===== config.mk =====
export PLATFORM = asap7
export DESIGN_NAME = tt_sweep_capture
export DESIGN_NICKNAME = d
export VERILOG_FILES = /design/src/rtl/tt_sweep_capture.sv
export SDC_FILE = /design/constraint.sdc
export NUM_CORES = 1
export LEC_CHECK = 0
export BUFFER_PORTS_ARGS = -buffer_cell BUFx2_ASAP7_75t_R
export CAP_MARGIN = 20
export CORE_ASPECT_RATIO = 0.8
export CORE_MARGIN = 0.5
export CORE_UTILIZATION = 50
export CORNER = BC
export DETAILED_ROUTE_END_ITERATION = 7
export GPL_TIMING_DRIVEN = 0
export PLACE_DENSITY = 0.73
export RECOVER_POWER = 25
export REMOVE_ABC_BUFFERS = 1
export SKIP_LAST_GASP = 1
export SLEW_MARGIN = 20
export SYNTH_ARGS = -nofsm -noshare
export SYNTH_HDL_FRONTEND = slang
export SYNTH_SLANG_ARGS = --single-unit
export TNS_END_PERCENT = 100

===== constraint.sdc =====
# times in ps, capacitances in fF
create_clock -name clk -period 350 [get_ports clk]
set_input_delay 70 -clock clk [delete_from_list [all_inputs] [get_ports clk]]
set_output_delay 70 -clock clk [all_outputs]
set_load 1 [all_outputs]

===== src/rtl/tt_sweep_capture.sv =====
`default_nettype none
// ============================================================================
// Module   : tt_sweep_capture
// Purpose  : Truth-table capture engine for a NUM_INPUTS-input, single-output
//            combinational function. Walks every input vector, samples the
//            function output, assembles the full table and compares it
//            against an expected table latched at start.
// Revision : 1.0  initial release
// ----------------------------------------------------------------------------
// Ports
//   clk                 in   1       rising-edge clock
//   rst_n               in   1       asynchronous active-low reset
//   start               in   1       begin sweep (accepted only in IDLE)
//   abort               in   1       terminate sweep, results invalidated
//   expected_tt         in   TT_W    expected table, latched at start
//   x_out               out  N       vector driven to the function
//   f_in                in   1       function output
//   busy                out  1       sweep in progress
//   done                out  1       one-cycle pulse, sweep completed
//   results_valid       out  1       results belong to last completed sweep
//   tt_out              out  TT_W    captured table, bit i = f(x_out=i)
//   match               out  1       tt_out == expected table
//   mismatch_count      out  N+1     number of differing bits
//   first_mismatch_idx  out  N       lowest differing index (0 if none)
// ============================================================================
module tt_sweep_capture #(
  parameter  int NUM_INPUTS    = 7,
  parameter  int SETTLE_CYCLES = 1,
  localparam int TT_W          = 2 ** NUM_INPUTS
) (
  input  logic                  clk,
  input  logic                  rst_n,
  input  logic                  start,
  input  logic                  abort,
  input  logic [TT_W-1:0]       expected_tt,
  output logic [NUM_INPUTS-1:0] x_out,
  input  logic                  f_in,
  output logic                  busy,
  output logic                  done,
  output logic                  results_valid,
  output logic [TT_W-1:0]       tt_out,
  output logic                  match,
  output logic [NUM_INPUTS:0]   mismatch_count,
  output logic [NUM_INPUTS-1:0] first_mismatch_idx
);

  localparam int CNT_W = NUM_INPUTS + 1;
  localparam int SC_W  = (SETTLE_CYCLES > 1) ? $clog2(SETTLE_CYCLES) : 1;
  localparam logic [SC_W-1:0]       SETTLE_LAST =
    SC_W'((SETTLE_CYCLES > 0) ? (SETTLE_CYCLES - 1) : 0);
  localparam logic [NUM_INPUTS-1:0] IDX_LAST    = {NUM_INPUTS{1'b1}};

  typedef enum logic [1:0] {
    S_IDLE   = 2'd0,
    S_HOLD   = 2'd1,
    S_SAMPLE = 2'd2,
    S_FINISH = 2'd3
  } state_t;

  state_t          state;
  state_t          state_next;
  logic [TT_W-1:0] exp_q;
  logic [SC_W-1:0] settle_cnt;
  logic            accept;
  logic            bit_differs;

  // start is only honoured in IDLE and loses to a simultaneous abort
  assign accept      = (state == S_IDLE) && start && !abort;
  assign bit_differs = f_in != exp_q[x_out];

  // --------------------------------------------------------------------------
  // State register
  // --------------------------------------------------------------------------
  always_ff @(posedge clk or negedge rst_n) begin
    if (!rst_n) begin
      state <= S_IDLE;
    end else begin
      state <= state_next;
    end
  end

  // --------------------------------------------------------------------------
  // Next-state and status decode
  // --------------------------------------------------------------------------
  always_comb begin
    state_next = state;
    busy       = 1'b0;
    done       = 1'b0;
    case (state)
      S_IDLE: begin
        if (accept) begin
          // With no settle time the HOLD state is skipped entirely
          state_next = (SETTLE_CYCLES == 0) ? S_SAMPLE : S_HOLD;
        end
      end
      S_HOLD: begin
        busy = 1'b1;
        if (abort) begin
          state_next = S_IDLE;
        end else if (settle_cnt == SETTLE_LAST) begin
          state_next = S_SAMPLE;
        end
      end
      S_SAMPLE: begin
        busy = 1'b1;
        if (abort) begin
          state_next = S_IDLE;
        end else if (x_out == IDX_LAST) begin
          state_next = S_FINISH;
        end else begin
          state_next = (SETTLE_CYCLES == 0) ? S_SAMPLE : S_HOLD;
        end
      end
      S_FINISH: begin
        done       = 1'b1;
        state_next = S_IDLE;
      end
      default: begin
        state_next = S_IDLE;
      end
    endcase
  end

  // match is only meaningful once a sweep has completed
  assign match = results_valid && (mismatch_count == '0);

  // --------------------------------------------------------------------------
  // Datapath: vector index (doubles as x_out), capture and comparison
  // --------------------------------------------------------------------------
  always_ff @(posedge clk or negedge rst_n) begin
    if (!rst_n) begin
      exp_q              <= '0;
      tt_out             <= '0;
      x_out              <= '0;
      settle_cnt         <= '0;
      mismatch_count     <= '0;
      first_mismatch_idx <= '0;
      results_valid      <= 1'b0;
    end else begin
      case (state)
        S_IDLE: begin
          if (accept) begin
            exp_q              <= expected_tt;
            tt_out             <= '0;
            x_out              <= '0;
            settle_cnt         <= '0;
            mismatch_count     <= '0;
            first_mismatch_idx <= '0;
            results_valid      <= 1'b0;
          end
        end
        S_HOLD: begin
          if (abort) begin
            x_out         <= '0;
            settle_cnt    <= '0;
            results_valid <= 1'b0;
          end else if (settle_cnt == SETTLE_LAST) begin
            settle_cnt <= '0;
          end else begin
            settle_cnt <= settle_cnt + SC_W'(1);
          end
        end
        S_SAMPLE: begin
          if (abort) begin
            x_out         <= '0;
            results_valid <= 1'b0;
          end else begin
            tt_out[x_out] <= f_in;
            if (bit_differs) begin
              mismatch_count <= mismatch_count + CNT_W'(1);
              if (mismatch_count == '0) begin
                first_mismatch_idx <= x_out;
              end
            end
            // The last vector's increment wraps the index back to 0,
            // which is exactly the x_out value wanted in FINISH/IDLE
            x_out <= x_out + NUM_INPUTS'(1);
            if (x_out == IDX_LAST) begin
              results_valid <= 1'b1;
            end
          end
        end
        default: begin
        end
      endcase
    end
  end

endmodule
`default_nettype wire


==> impl.org, run 1 <==
** Yosys
- Share of the synthesized area in the top cell type :: 48.5%
- The share of the Yosys chip area taken by registers is 48.5%.
- Counting instances in the post-synthesis netlist gives the leading cell types as AO21x1_ASAP7_75t_R (340), DFFASRHQNx1_ASAP7_75t_R (281), INVx1_ASAP7_75t_R (238).
- Synthesis handed over a netlist of 1604 instances.
- After synthesis, the share of flip-flops with an asynchronous set or reset is 100%.
- Count leader, synth :: AO21x1_ASAP7_75t_R
- In this run the cell area of the synthesized design comes to 219 µm².
- Ranked by total cell area, the synthesized netlist is headed by DFFASRHQNx1_ASAP7_75t_R (49%), AO21x1_ASAP7_75t_R (14%), INVx1_ASAP7_75t_R (4.7%).
- Number of library cell types mapped by synthesis :: 39
- Among all flip-flop cells after synthesis, the most frequent one is DFFASRHQNx1_ASAP7_75t_R.
- For this run, the number of Yosys warnings is 1.
- Synth Register Bits :: 281
- Dividing the synthesized area by the synthesized cell count gives 0.137 µm².
- Summed over all instances, the cell type with the most area after synthesis is DFFASRHQNx1_ASAP7_75t_R.

** Cells and area
- The finished cells cover 263 µm².
- Fill cells in the final layout number 2251.
- Total Nets Final :: 2247
- Of the cells placed in the final design, the portion with a size suffix greater than 1 is 25.9%.
- Inserted Diodes :: 0
- Area Overhead vs Synth :: 19.7%

** Global route
- Number of global-route vias before repair :: 15.2k
- Global-route wire length before repair :: 8.19 mm
- Global routing used 13.4% of the available tracks.
- Largest net degree at the start of global routing :: 105
- After global routing the overflow that remains totals 0.

** Setup path
- Signal arrival time at the worst endpoint :: 401 ps
- Crit. Startpoint :: x_out[1]$_DFFE_PN0P_
- Endpoint of the worst setup timing path :: first_mismatch_idx[5]$_DFFE_PN0P_
- Critical path startpoint category :: flip-flop
- The worst register-to-register path has a setup slack of -2 ps.
- Worst Reg2Reg Path Length in Cells :: 12
- Data on the critical path is required at its endpoint by 399 ps.
- Reg2Reg Capture Point :: first_mismatch_idx[5]$_DFFE_PN0P_
- Beginning of the worst register-to-register path :: x_out[1]$_DFFE_PN0P_
- Endpoint class of the critical path :: flip-flop
- The critical path is of the flip-flop to flip-flop type.
- In this run the worst path has a maximum fanout of 7.

** STA
- Total count of hold-check failures in the final report :: 0
- Setup violations remaining at the end of the flow were counted as 2.
- Fin crit period :: 352 ps
- Headroom to the max-slew limit came out at -20.5%.
- Setup slack after layout :: -2.00 ps
- For the final database, setup skew stands at 7.04 ps.
- Final critical-path share of the clock period :: 101%
- Hold timing on the final database bottoms out at a slack of 14.5 ps.
- Number of pins with negative max-slew slack in the final report :: 221
- Unrepaired setup endpoints after global routing :: true
- For this run, the top clock speed supported by timing is 2840 MHz.
- Actual slew at the worst max-slew pin :: 386 ps

** Die
- Vertical die dimension :: 19.7 µm
- The total area inside the core boundary comes to 436 µm².
- The initial utilization of the core area, before any placement, comes to 50.4%.
- After floorplanning, the core was divided into 69 placement rows.
- Die footprint :: 482 µm²
- The die is 24.4 µm wide.
- I/O pin count :: 287

** Clock tree
- Maximum level of the CTS H-tree :: 1
- Number of buffers created by CTS :: 16
- # hold bufs at CTS :: 0
- The clock passes through at most 3 buffers.
- At the later pin of the worst-skew pair, clock insertion delay measures 66 ps.
- TritonCTS built the clock tree.
- The tree is rooted in a BUFx8_ASAP7_75t_R.
- After clock tree synthesis, the clock-pin slew on the worst setup and hold paths is 18 ps.
- Number of sinks handled by clock tree synthesis :: 281

** Place
- In this run the tool buffered the top-level ports with 286 buffer cells.
- Placed cell area :: 254 µm²
- The HPWL after detailed placement is 3.77 mm.
- RePlAce Congestion :: 0.568

** Route
- Post-Route WL :: 5.45 mm
- Dividing the detail-routed wire length by the instance count gives 2.41 µm.
- Number of nets with antenna violations after routing :: 0
- After detailed routing, the number of remaining DRC violations is 0.
- After the first detailed-routing iteration, the DRC count stood at 530.
- Routed via count divided by cell count :: 7.50
- Pre-Repair DR Iteration Count :: 4
- Routed via count :: 16.9k

** Power
- Post-layout power :: 2.53 mW
- Areal power density over the cells :: 9640 mW/mm²
- The analysis attributes to cell leakage a power of 138 nW.
- VDD sags by at most 4.94 mV.

** Hold path
- Hold Crit Class :: primary input to flip-flop

** Run
- Max cap viols :: 2

** Outcome
- The checks that failed: max-capacitance violations, max-slew violations, negative setup slack.
- The run finished, with violations left.
==> worst max-delay path: stages (launching register included) <==
cell and delay, ps:
DFFASRHQNx1_ASAP7_75t_R 55, BUFx12_ASAP7_75t_R 28, BUFx12f_ASAP7_75t_R 14, NAND2x2_ASAP7_75t_R 12
BUFx6f_ASAP7_75t_R 17, OAI21x1_ASAP7_75t_R 7, AO222x2_ASAP7_75t_R 31, AO222x2_ASAP7_75t_R 31
OA33x2_ASAP7_75t_R 34, AND2x4_ASAP7_75t_R 17, XNOR2x1_ASAP7_75t_R 15, OR4x2_ASAP7_75t_R 46
OAI22x1_ASAP7_75t_R 18
==> placed cells by master (no fill, tap or decap), types with 5 or more instances in the layout <==
master                   instances
AND3x1_ASAP7_75t_R              50
OAI22x1_ASAP7_75t_R              7
AO31x2_ASAP7_75t_R               7
DFFASRHQNx1_ASAP7_75t_R        281
BUFx16f_ASAP7_75t_R             30
BUFx2_ASAP7_75t_R              289
OAI21x1_ASAP7_75t_R             52
BUFx12_ASAP7_75t_R               5
OR2x2_ASAP7_75t_R                7
INVx1_ASAP7_75t_R              235
OA21x2_ASAP7_75t_R               7
BUFx3_ASAP7_75t_R               30
AO21x1_ASAP7_75t_R             339
AO222x2_ASAP7_75t_R             14
TIEHIx1_ASAP7_75t_R            281
OR3x1_ASAP7_75t_R               12
OA211x2_ASAP7_75t_R             19
AO32x1_ASAP7_75t_R              75
NAND2x1_ASAP7_75t_R            107
OR4x1_ASAP7_75t_R               18
AO22x1_ASAP7_75t_R               5
AOI21x1_ASAP7_75t_R             10
AND2x2_ASAP7_75t_R             103
NOR2x1_ASAP7_75t_R              85
==> sequential cells by signal (all words and copies together) (netlist names) <==
| signal | flops |
|---|---|
| exp_q | 128 |
| tt_out | 128 |
| mismatch_count | 8 |
| first_mismatch_idx | 7 |
| x_out | 7 |
| state | 2 |
| results_valid | 1 |
==> stage by stage <==
step	setup TNS, ps	instances	worst slack (ps)	utilization [%]
2_1_floorplan	-68038	1750	-340	-
3_3_place_gp	-125427	2174	-473	56.5
3_5_place_dp	-2420	2199	-105	58.2
4_1_cts	0	2242	1.37	60.1
5_1_grt	-16.2	2259	-5.82	60.3
6_report	-2.33	2259	-2.00	60.3
==> what timing repair did <==
item / in CTS / in global routing
setup buffers: 18 / 15
cloned: 0 / 2
setup endpoints to repair: 69 / 44
resized for setup: 6 / 9
pin swaps: 2 / 12
endpoints found under the hold margin: 0 / 0
==> report_power, final <==
group	switching (mW)	leakage (nW)	internal, mW
clock network	0.437	5.89	0.456
logic	0.322	102	0.282
registers	0.0670	29.8	0.970
total	0.826	138	1.71
==> final cells by class <==
type | count | area [µm²] | area share, %
multi-input combinational | 948 | 92.3 | 35.1
sequential | 281 | 107 | 40.5
inverter | 240 | 10.6 | 4.04
tap | 138 | 4.02 | 1.53
timing repair buffer | 346 | 30.9 | 11.7
clock inverter | 5 | 0.642 | 0.244
clock buffer | 20 | 5.55 | 2.11
tie | 281 | 12.3 | 4.68
==> worst min path at each step <==
stage                                            startpoint                                end  depth (start not counted)
final                                       expected_tt[17]              exp_q[17]$_DFFE_PN0P_                          2
after global routing                        expected_tt[33]              exp_q[33]$_DFFE_PN0P_                          2
after CTS                                   expected_tt[15]              exp_q[15]$_DFFE_PN0P_                          2
after detailed placement  first_mismatch_idx[0]$_DFFE_PN0P_  first_mismatch_idx[0]$_DFFE_PN0P_                          1
after global placement    first_mismatch_idx[1]$_DFFE_PN0P_  first_mismatch_idx[1]$_DFFE_PN0P_                          1
after floorplan           first_mismatch_idx[0]$_DFFE_PN0P_  first_mismatch_idx[0]$_DFFE_PN0P_                          1
==> kinds of logic (layout without fill, tap and decap cells) <==
group                     after synthesis  in the layout  share of synthesized area (%)
DFF                                   281            281                           48.5
buffers and inverters                 374            611                           9.55
other                                   1            281                         0.0199
AOI/OAI and AO/OA                     545            545                           25.4
xor gates and xnor gates                1              1                         0.0797
and+or+nand+nor                       402            402                           16.4
==> routing by layer <==
| metal | part of all wire (%) | wire length (µm) | vias up | track usage, % |
|---|---|---|---|---|
| M1 | - | - | 6090 | - |
| M2 | 34 | 1870 | 9271 | 33.0 |
| M3 | 49 | 2690 | 1363 | 27.2 |
| M4 | 13 | 688 | 222 | 2.98 |
| M5 | 3.7 | 199 | 2 | 2.54 |
| M6 | 0 | 0 | 0 | 0 |
| M7 | 0 | 0 | - | 0 |
Power figures use the tool's default switching activity.
==> run 2: changes to the inputs <==
--- a/config.mk
+++ b/config.mk
@@ -13,7 +13,7 @@
 export CORNER = BC
 export DETAILED_ROUTE_END_ITERATION = 7
 export GPL_TIMING_DRIVEN = 0
-export PLACE_DENSITY = 0.73
+export PLACE_DENSITY = 0.83
 export RECOVER_POWER = 25
 export REMOVE_ABC_BUFFERS = 1
 export SKIP_LAST_GASP = 1
==> impl.org, run 2 (synthesis results as in run 1) <==
** Place
- The count of buffers added on input and output ports is 286.
- Routability-driven placement finished with a final weighted congestion of 0.582.
- Detailed placement HPWL :: 3.74 mm

** Route
- DRC Markers :: 0
- After the first detailed-routing iteration, the DRC count stood at 407.
- Number of nets with antenna violations after routing :: 0
- Detailed routing inserted a total of 17.3k vias.
- Dividing the detail-routed via count by the number of cells gives 7.66.
- Pre-Repair DR Iteration Count :: 5
- Routed wirelength normalized by instance count :: 2.43 µm
- Post-Route WL :: 5.50 mm

** Die
- Measured along the y axis, the die boundary spans 19.7 µm.
- I/O pin count :: 287
- The floorplan has 69 rows.
- Starting Density :: 50.4%
- The die is 24.4 µm wide.
- The die covers 482 µm².
- The core region is 436 µm².

** Global route
- The first global-routing pass estimated 8.22 mm of wire.
- The number of global-route vias before repair came to 15.3k.
- Total grt overflow :: 0
- Global-route usage over all layers :: 13.4%
- Largest net degree at the start of global routing :: 98

** STA
- Once routing completed, OpenROAD measured the worst setup slack at -3.80 ps.
- Unrepaired setup endpoints after global routing :: true
- The count of endpoints failing hold in the final timing report was 0.
- Based on the critical path, the design can be clocked at up to 2830 MHz.
- Counting I/O delays and the setup requirement, the final critical path takes 354 ps.
- Final-report setup violation count :: 10
- Actual slew at the worst max-slew pin :: 422 ps
- Setup Skew :: 8.23 ps
- Summed over all failing endpoints, the final setup total negative slack is -15.9 ps.
- Relative slew margins :: -31.9%
- Number of pins with negative max-slew slack in the final report :: 95
- Dividing the final minimum period by the clock period gives 101%.

** Outcome
- The checks that failed: max-capacitance violations, max-slew violations, negative setup slack.
- Status :: finished, violations left

** Power
- Maximum vdd ir drop :: 4.57 mV
- In this run the static leakage power is 138 nW.
- Areal power density over the cells :: 9700 mW/mm²

** Clock tree
- Cell at the root of the clock tree :: BUFx8_ASAP7_75t_R
- For this design, the sink count on the clock tree is 281.
- The clock passes through at most 3 buffers.
- TritonCTS created 16 clock buffers.
- Maximum level of the CTS H-tree :: 1
- Latest clock arrival within the worst-skew pair :: 69 ps
- Clock input transition at the sequential cells of the worst setup and hold paths :: 16 ps
- TritonCTS built the clock tree.

** Cells and area
- The layout has 2100 filler cells.
- Area Overhead vs Synth :: 19.8%
- Leaving out fill and tap cells, the most frequent cell in the layout is AO21x1_ASAP7_75t_R.
- Commonest cells after routing, fill and taps aside :: AO21x1_ASAP7_75t_R (339), BUFx2_ASAP7_75t_R (293), DFFASRHQNx1_ASAP7_75t_R (281), TIEHIx1_ASAP7_75t_R (281), INVx1_ASAP7_75t_R (235)
- Of the cells placed in the final design, the portion with a size suffix greater than 1 is 25.9%.
- Once layout is complete, the utilization of the core stands at 60.4%.
- Inserted Diodes :: 0
- Total Nets Final :: 2247
- The largest registers in the layout are exp_q: 128 flops, tt_out: 128 flops, mismatch_count: 8 flops.

** Setup path
- The worst setup path is launched from a flip-flop.
- Worst Path Class, Setup :: flip-flop to flip-flop
- The worst setup path is captured at a flip-flop.
- Required time of the worst setup path :: 407 ps
- Critical-path maximum fanout :: 44
- Signal arrival time at the worst endpoint :: 411 ps

** Hold path
- Hold Crit Class :: primary input to async pin

** Run
- The tool flagged a number of max-cap violations equal to 1.
run 2: cell count changes in the layout (fill, tap and decap cells not counted), moves of 2 or more:
cell	previous run	this run
BUFx6f_ASAP7_75t_R	3	9
INVx4_ASAP7_75t_R	3	1
BUFx12f_ASAP7_75t_R	1	3
BUFx3_ASAP7_75t_R	30	26
BUFx4_ASAP7_75t_R	2	0
BUFx12_ASAP7_75t_R	5	3
BUFx2_ASAP7_75t_R	289	293
run 2: layout make-up:
type                    instances  area [µm²]  share of cell area (%)
clock buffers                  24        5.95                    2.26
clock inverters                 3       0.510                   0.194
inverters                     240        10.6                    4.04
multi-input cells             949        92.3                    35.1
flip-flops and latches        281         107                    40.5
well taps                     138        4.02                    1.53
tie cells                     281        12.3                    4.67
repair buffers                345        30.8                    11.7
run 2: final timing paths:
path / startpoint / end / slack [ps] / cells past startpoint
worst max-delay path: state[1]$_DFFE_PN0P_ / tt_out[69]$_DFFE_PN0P_ / -4 / 9
worst min-delay path: rst_n / tt_out[13]$_DFFE_PN0P_ / 11 / 1
worst max register to register: state[1]$_DFFE_PN0P_ / tt_out[69]$_DFFE_PN0P_ / -4 / 9
worst min register to register: first_mismatch_idx[2]$_DFFE_PN0P_ / first_mismatch_idx[2]$_DFFE_PN0P_ / 39 / 1
max in group asynchronous: rst_n / exp_q[97]$_DFFE_PN0P_ / 37 / 3
min in group clk: expected_tt[32] / exp_q[32]$_DFFE_PN0P_ / 11 / 2
run 2: timing repair:
item	in CTS	in global routing
endpoints found under the setup margin	69	52
hold buffers	0	0
pin swaps	3	7
setup buffers	22	10
gates cloned	0	2
resized for setup	6	5
run 2: metal layers:
layer | global-route usage (%) | routed length [µm] | vias up
M7 | 0 | 0 | -
M6 | 0 | 0 | 0
M5 | 2.41 | 186 | 0
M4 | 3.29 | 879 | 219
M3 | 27.0 | 2680 | 1764
M2 | 33.1 | 1750 | 9234
M1 | - | - | 6095
run 2: where the power goes:
part           total [mW]  internal, mW  switching [mW]
clock network       0.910         0.476           0.434
registers            1.04         0.970          0.0658
logic               0.606         0.282           0.324
run 2: metrics by stage:
stage	instance area [µm²]	setup slack [ps]	std cells	hold WS [ps]	power, mW
2_1_floorplan	221	-340	1750	37.6	1.57
3_3_place_gp	246	-461	2174	38.9	1.73
3_5_place_dp	254	-105	2200	39.1	1.64
4_1_cts	263	0.0633	2249	1.45	2.55
5_1_grt	263	-3.01	2261	9.24	2.62
6_report	263	-3.80	2261	10.7	2.55
run 2: critical path, stage by stage, from the launching register on:
cell,delay (ps)
DFFASRHQNx1_ASAP7_75t_R,56
INVx1_ASAP7_75t_R,31
OR4x2_ASAP7_75t_R,58
AND2x2_ASAP7_75t_R,32
INVx3_ASAP7_75t_R,23
BUFx16f_ASAP7_75t_R,25
BUFx16f_ASAP7_75t_R,22
BUFx16f_ASAP7_75t_R,27
NAND2x1_ASAP7_75t_R,9
AO32x1_ASAP7_75t_R,24
==> run 3: changes to the inputs <==
--- a/config.mk
+++ b/config.mk
@@ -7,13 +7,15 @@
 export LEC_CHECK = 0
 export BUFFER_PORTS_ARGS = -buffer_cell BUFx2_ASAP7_75t_R
 export CAP_MARGIN = 20
+export CELL_PAD_IN_SITES_DETAIL_PLACEMENT = 0
+export CELL_PAD_IN_SITES_GLOBAL_PLACEMENT = 1
 export CORE_ASPECT_RATIO = 0.8
 export CORE_MARGIN = 0.5
-export CORE_UTILIZATION = 50
+export CORE_UTILIZATION = 46
 export CORNER = BC
 export DETAILED_ROUTE_END_ITERATION = 7
 export GPL_TIMING_DRIVEN = 0
-export PLACE_DENSITY = 0.83
+export PLACE_DENSITY = 0.93
 export RECOVER_POWER = 25
 export REMOVE_ABC_BUFFERS = 1
 export SKIP_LAST_GASP = 1
==> impl.org, run 3 (synthesis results as in run 1) <==
** Route
- Routed via count :: 17.2k
- Routed via count divided by cell count :: 7.65
- Post-Route WL :: 5.49 mm
- In the routed design, unresolved DRC markers number 0.
- Once detail routing completed, the nets flagged for antenna violations numbered 0.
- The pre-antenna-repair detailed-routing pass consisted of 4 iterations.
- For this block, the initial DRC count from the detailed router was 445.
- Dividing the detail-routed wire length by the instance count gives 2.43 µm.

** STA
- Derived from the worst setup path, the maximum achievable clock frequency is 2880 MHz.
- The number of slew-limit violations in the final report is 211.
- Final-report setup violation count :: 0
- In this run the tightest slew margin relative to its limit is -21.4%.
- On the final layout, the worst clock skew is 6.83 ps.
- Total count of hold-check failures in the final report :: 0
- Fin crit period :: 347 ps
- Final-layout worst hold slack :: 14.9 ps
- Of the available clock period, the critical path in the final layout requires 99.1%.
- Unrepaired setup endpoints after global routing :: false
- For the pin with the worst max-slew slack, the measured transition is 389 ps.

** Die
- I/O pin count :: 287
- Vertical die dimension :: 20.5 µm
- Measured along the x axis, the die boundary spans 25.4 µm.
- Standard-cell rows :: 72
- Area of the core :: 473 µm²
- Die footprint :: 522 µm²
- For this configuration, the core starts out at a cell density of 46.4%.

** Setup path
- Critical-path maximum fanout :: 40
- Worst Reg2Reg Path Length in Cells :: 9
- At the worst endpoint, the required time is 405 ps.
- Setup slack on the worst flop-to-flop path :: 3 ps
- In this run the worst setup path begins at state[1]$_DFFE_PN0P_.
- The endpoint identified for the worst register-to-register timing path is tt_out[121]$_DFFE_PN0P_.
- For the worst setup path, the data arrival time is 402 ps.
- In this run the critical register-to-register path is launched from state[1]$_DFFE_PN0P_.
- STA classifies the critical path startpoint as a flip-flop.
- Endpoint class of the critical path :: flip-flop
- The most critical setup path has its endpoint at tt_out[121]$_DFFE_PN0P_.
- Worst Path Class, Setup :: flip-flop to flip-flop

** Global route
- Number of global-route vias before repair :: 15.2k
- The first global-routing pass estimated 8.26 mm of wire.
- Largest net degree at the start of global routing :: 98
- Total grt overflow :: 0
- Global routing used 12.3% of the available tracks.

** Clock tree
- In this run the number of H-tree levels came out at 1.
- Clock input transition at the sequential cells of the worst setup and hold paths :: 15 ps
- TritonCTS built the clock tree.
- Clock tree synthesis selected as its root buffer the cell BUFx8_ASAP7_75t_R.
- Counting along the longest clock path gives a buffer depth of 3.
- In this run, CTS created clock tree buffers numbering 16.
- The clock reaches the later pin of the worst-skew pair after 66 ps.
- Number of sinks handled by clock tree synthesis :: 281

** Place
- Port buffer count :: 286
- The congestion estimate from routability-driven global placement came to 0.574.
- Number of instances in the placed design :: 2204
- Detailed placement HPWL :: 3.78 mm

** Cells and area
- Filler cells :: 2455
- At the end of the flow, the number of nets in the layout was 2234.
- Finished Layout Cells :: 2254
- The largest registers in the layout are exp_q: 128 flops, tt_out: 128 flops, mismatch_count: 8 flops.
- Cells fill 55.2% of the core in the end.
- Area Overhead vs Synth :: 19.1%
- Inserted Diodes :: 0
- Cells with a size suffix above 1 make up 25.5% of the layout.
- The library cell used most frequently in the layout, excluding fill and tap cells, is AO21x1_ASAP7_75t_R.
- Commonest cells after routing, fill and taps aside :: AO21x1_ASAP7_75t_R (339), BUFx2_ASAP7_75t_R (291), DFFASRHQNx1_ASAP7_75t_R (281), TIEHIx1_ASAP7_75t_R (281), INVx1_ASAP7_75t_R (234)

** Hold path
- Worst hold stages :: 2
- The path class of the tightest hold or removal check is primary input to flip-flop.
- In this run the most critical hold path is launched from expected_tt[17].

** Power
- Dividing total power by cell area gives a power density of 9770 mW/mm².
- Static power due to leakage :: 135 nW
- Post-layout power :: 2.55 mW
- VDD sags by at most 4.77 mV.

** Run
- Max cap viols :: 1

** Outcome
- The flow ran to the end, but the final reports show violations.
- The checks that failed: max-capacitance violations, max-slew violations.
-- run 3: report_power, final --
group / leakage [nW] / switching, mW / internal (mW) / total [mW]
registers: 29.8 / 0.0653 / 0.970 / 1.04
clock network: 6.12 / 0.426 / 0.488 / 0.914
logic: 99.1 / 0.323 / 0.279 / 0.602
total: 135 / 0.814 / 1.74 / 2.55
-- run 3: worst min-delay path by stage --
stage                                        endpoint
floorplan           first_mismatch_idx[0]$_DFFE_PN0P_
global placement    first_mismatch_idx[3]$_DFFE_PN0P_
detailed placement  first_mismatch_idx[2]$_DFFE_PN0P_
CTS                             exp_q[97]$_DFFE_PN0P_
global route                   exp_q[104]$_DFFE_PN0P_
finish                          exp_q[17]$_DFFE_PN0P_
-- run 3: layer usage --
layer  up-vias  global-route usage (%)  routed length (µm)
M1        6070                       -                   -
M2        9379                    30.7                1860
M3        1549                    24.4                2670
M4         233                    2.70                 765
M5           6                    2.40                 184
M6           0                   0.135                  10
M7           -                       0                   0
-- run 3: final cells by class --
cell class | count | area [µm²] | share of cell area, %
tie | 281 | 12.3 | 4.70
multi-input combinational | 949 | 92.3 | 35.3
inverter | 240 | 10.7 | 4.08
timing repair buffer | 332 | 29.1 | 11.1
sequential | 281 | 107 | 40.8
tap | 144 | 4.20 | 1.61
clock inverter | 2 | 0.175 | 0.0669
clock buffer | 25 | 6.17 | 2.36
-- run 3: repair_timing --
action | in CTS | in global routing
hold buffers | 0 | 0
setup endpoints to repair | 103 | 51
gates cloned | 0 | 1
pin swaps | 2 | 3
setup buffers | 14 | 9
resized for setup | 6 | 3
-- run 3: stage by stage --
stage	area, µm²	setup TNS (ps)	setup WS, ps
6_report	261	0	3.03
5_1_grt	261	0	0.425
2_1_floorplan	221	-68038	-340
3_5_place_dp	253	-2862	-107
4_1_cts	261	0	0.194
3_3_place_gp	246	-121926	-465
-- run 3: worst max-delay path, cell delays in order (launching register included) --
cell                     delay [ps]
DFFASRHQNx1_ASAP7_75t_R          57
INVx2_ASAP7_75t_R                21
OR4x2_ASAP7_75t_R                52
AND2x2_ASAP7_75t_R               32
INVx5_ASAP7_75t_R                27
BUFx16f_ASAP7_75t_R              29
BUFx16f_ASAP7_75t_R              26
BUFx16f_ASAP7_75t_R              20
AO21x1_ASAP7_75t_R               20
OAI21x1_ASAP7_75t_R               9
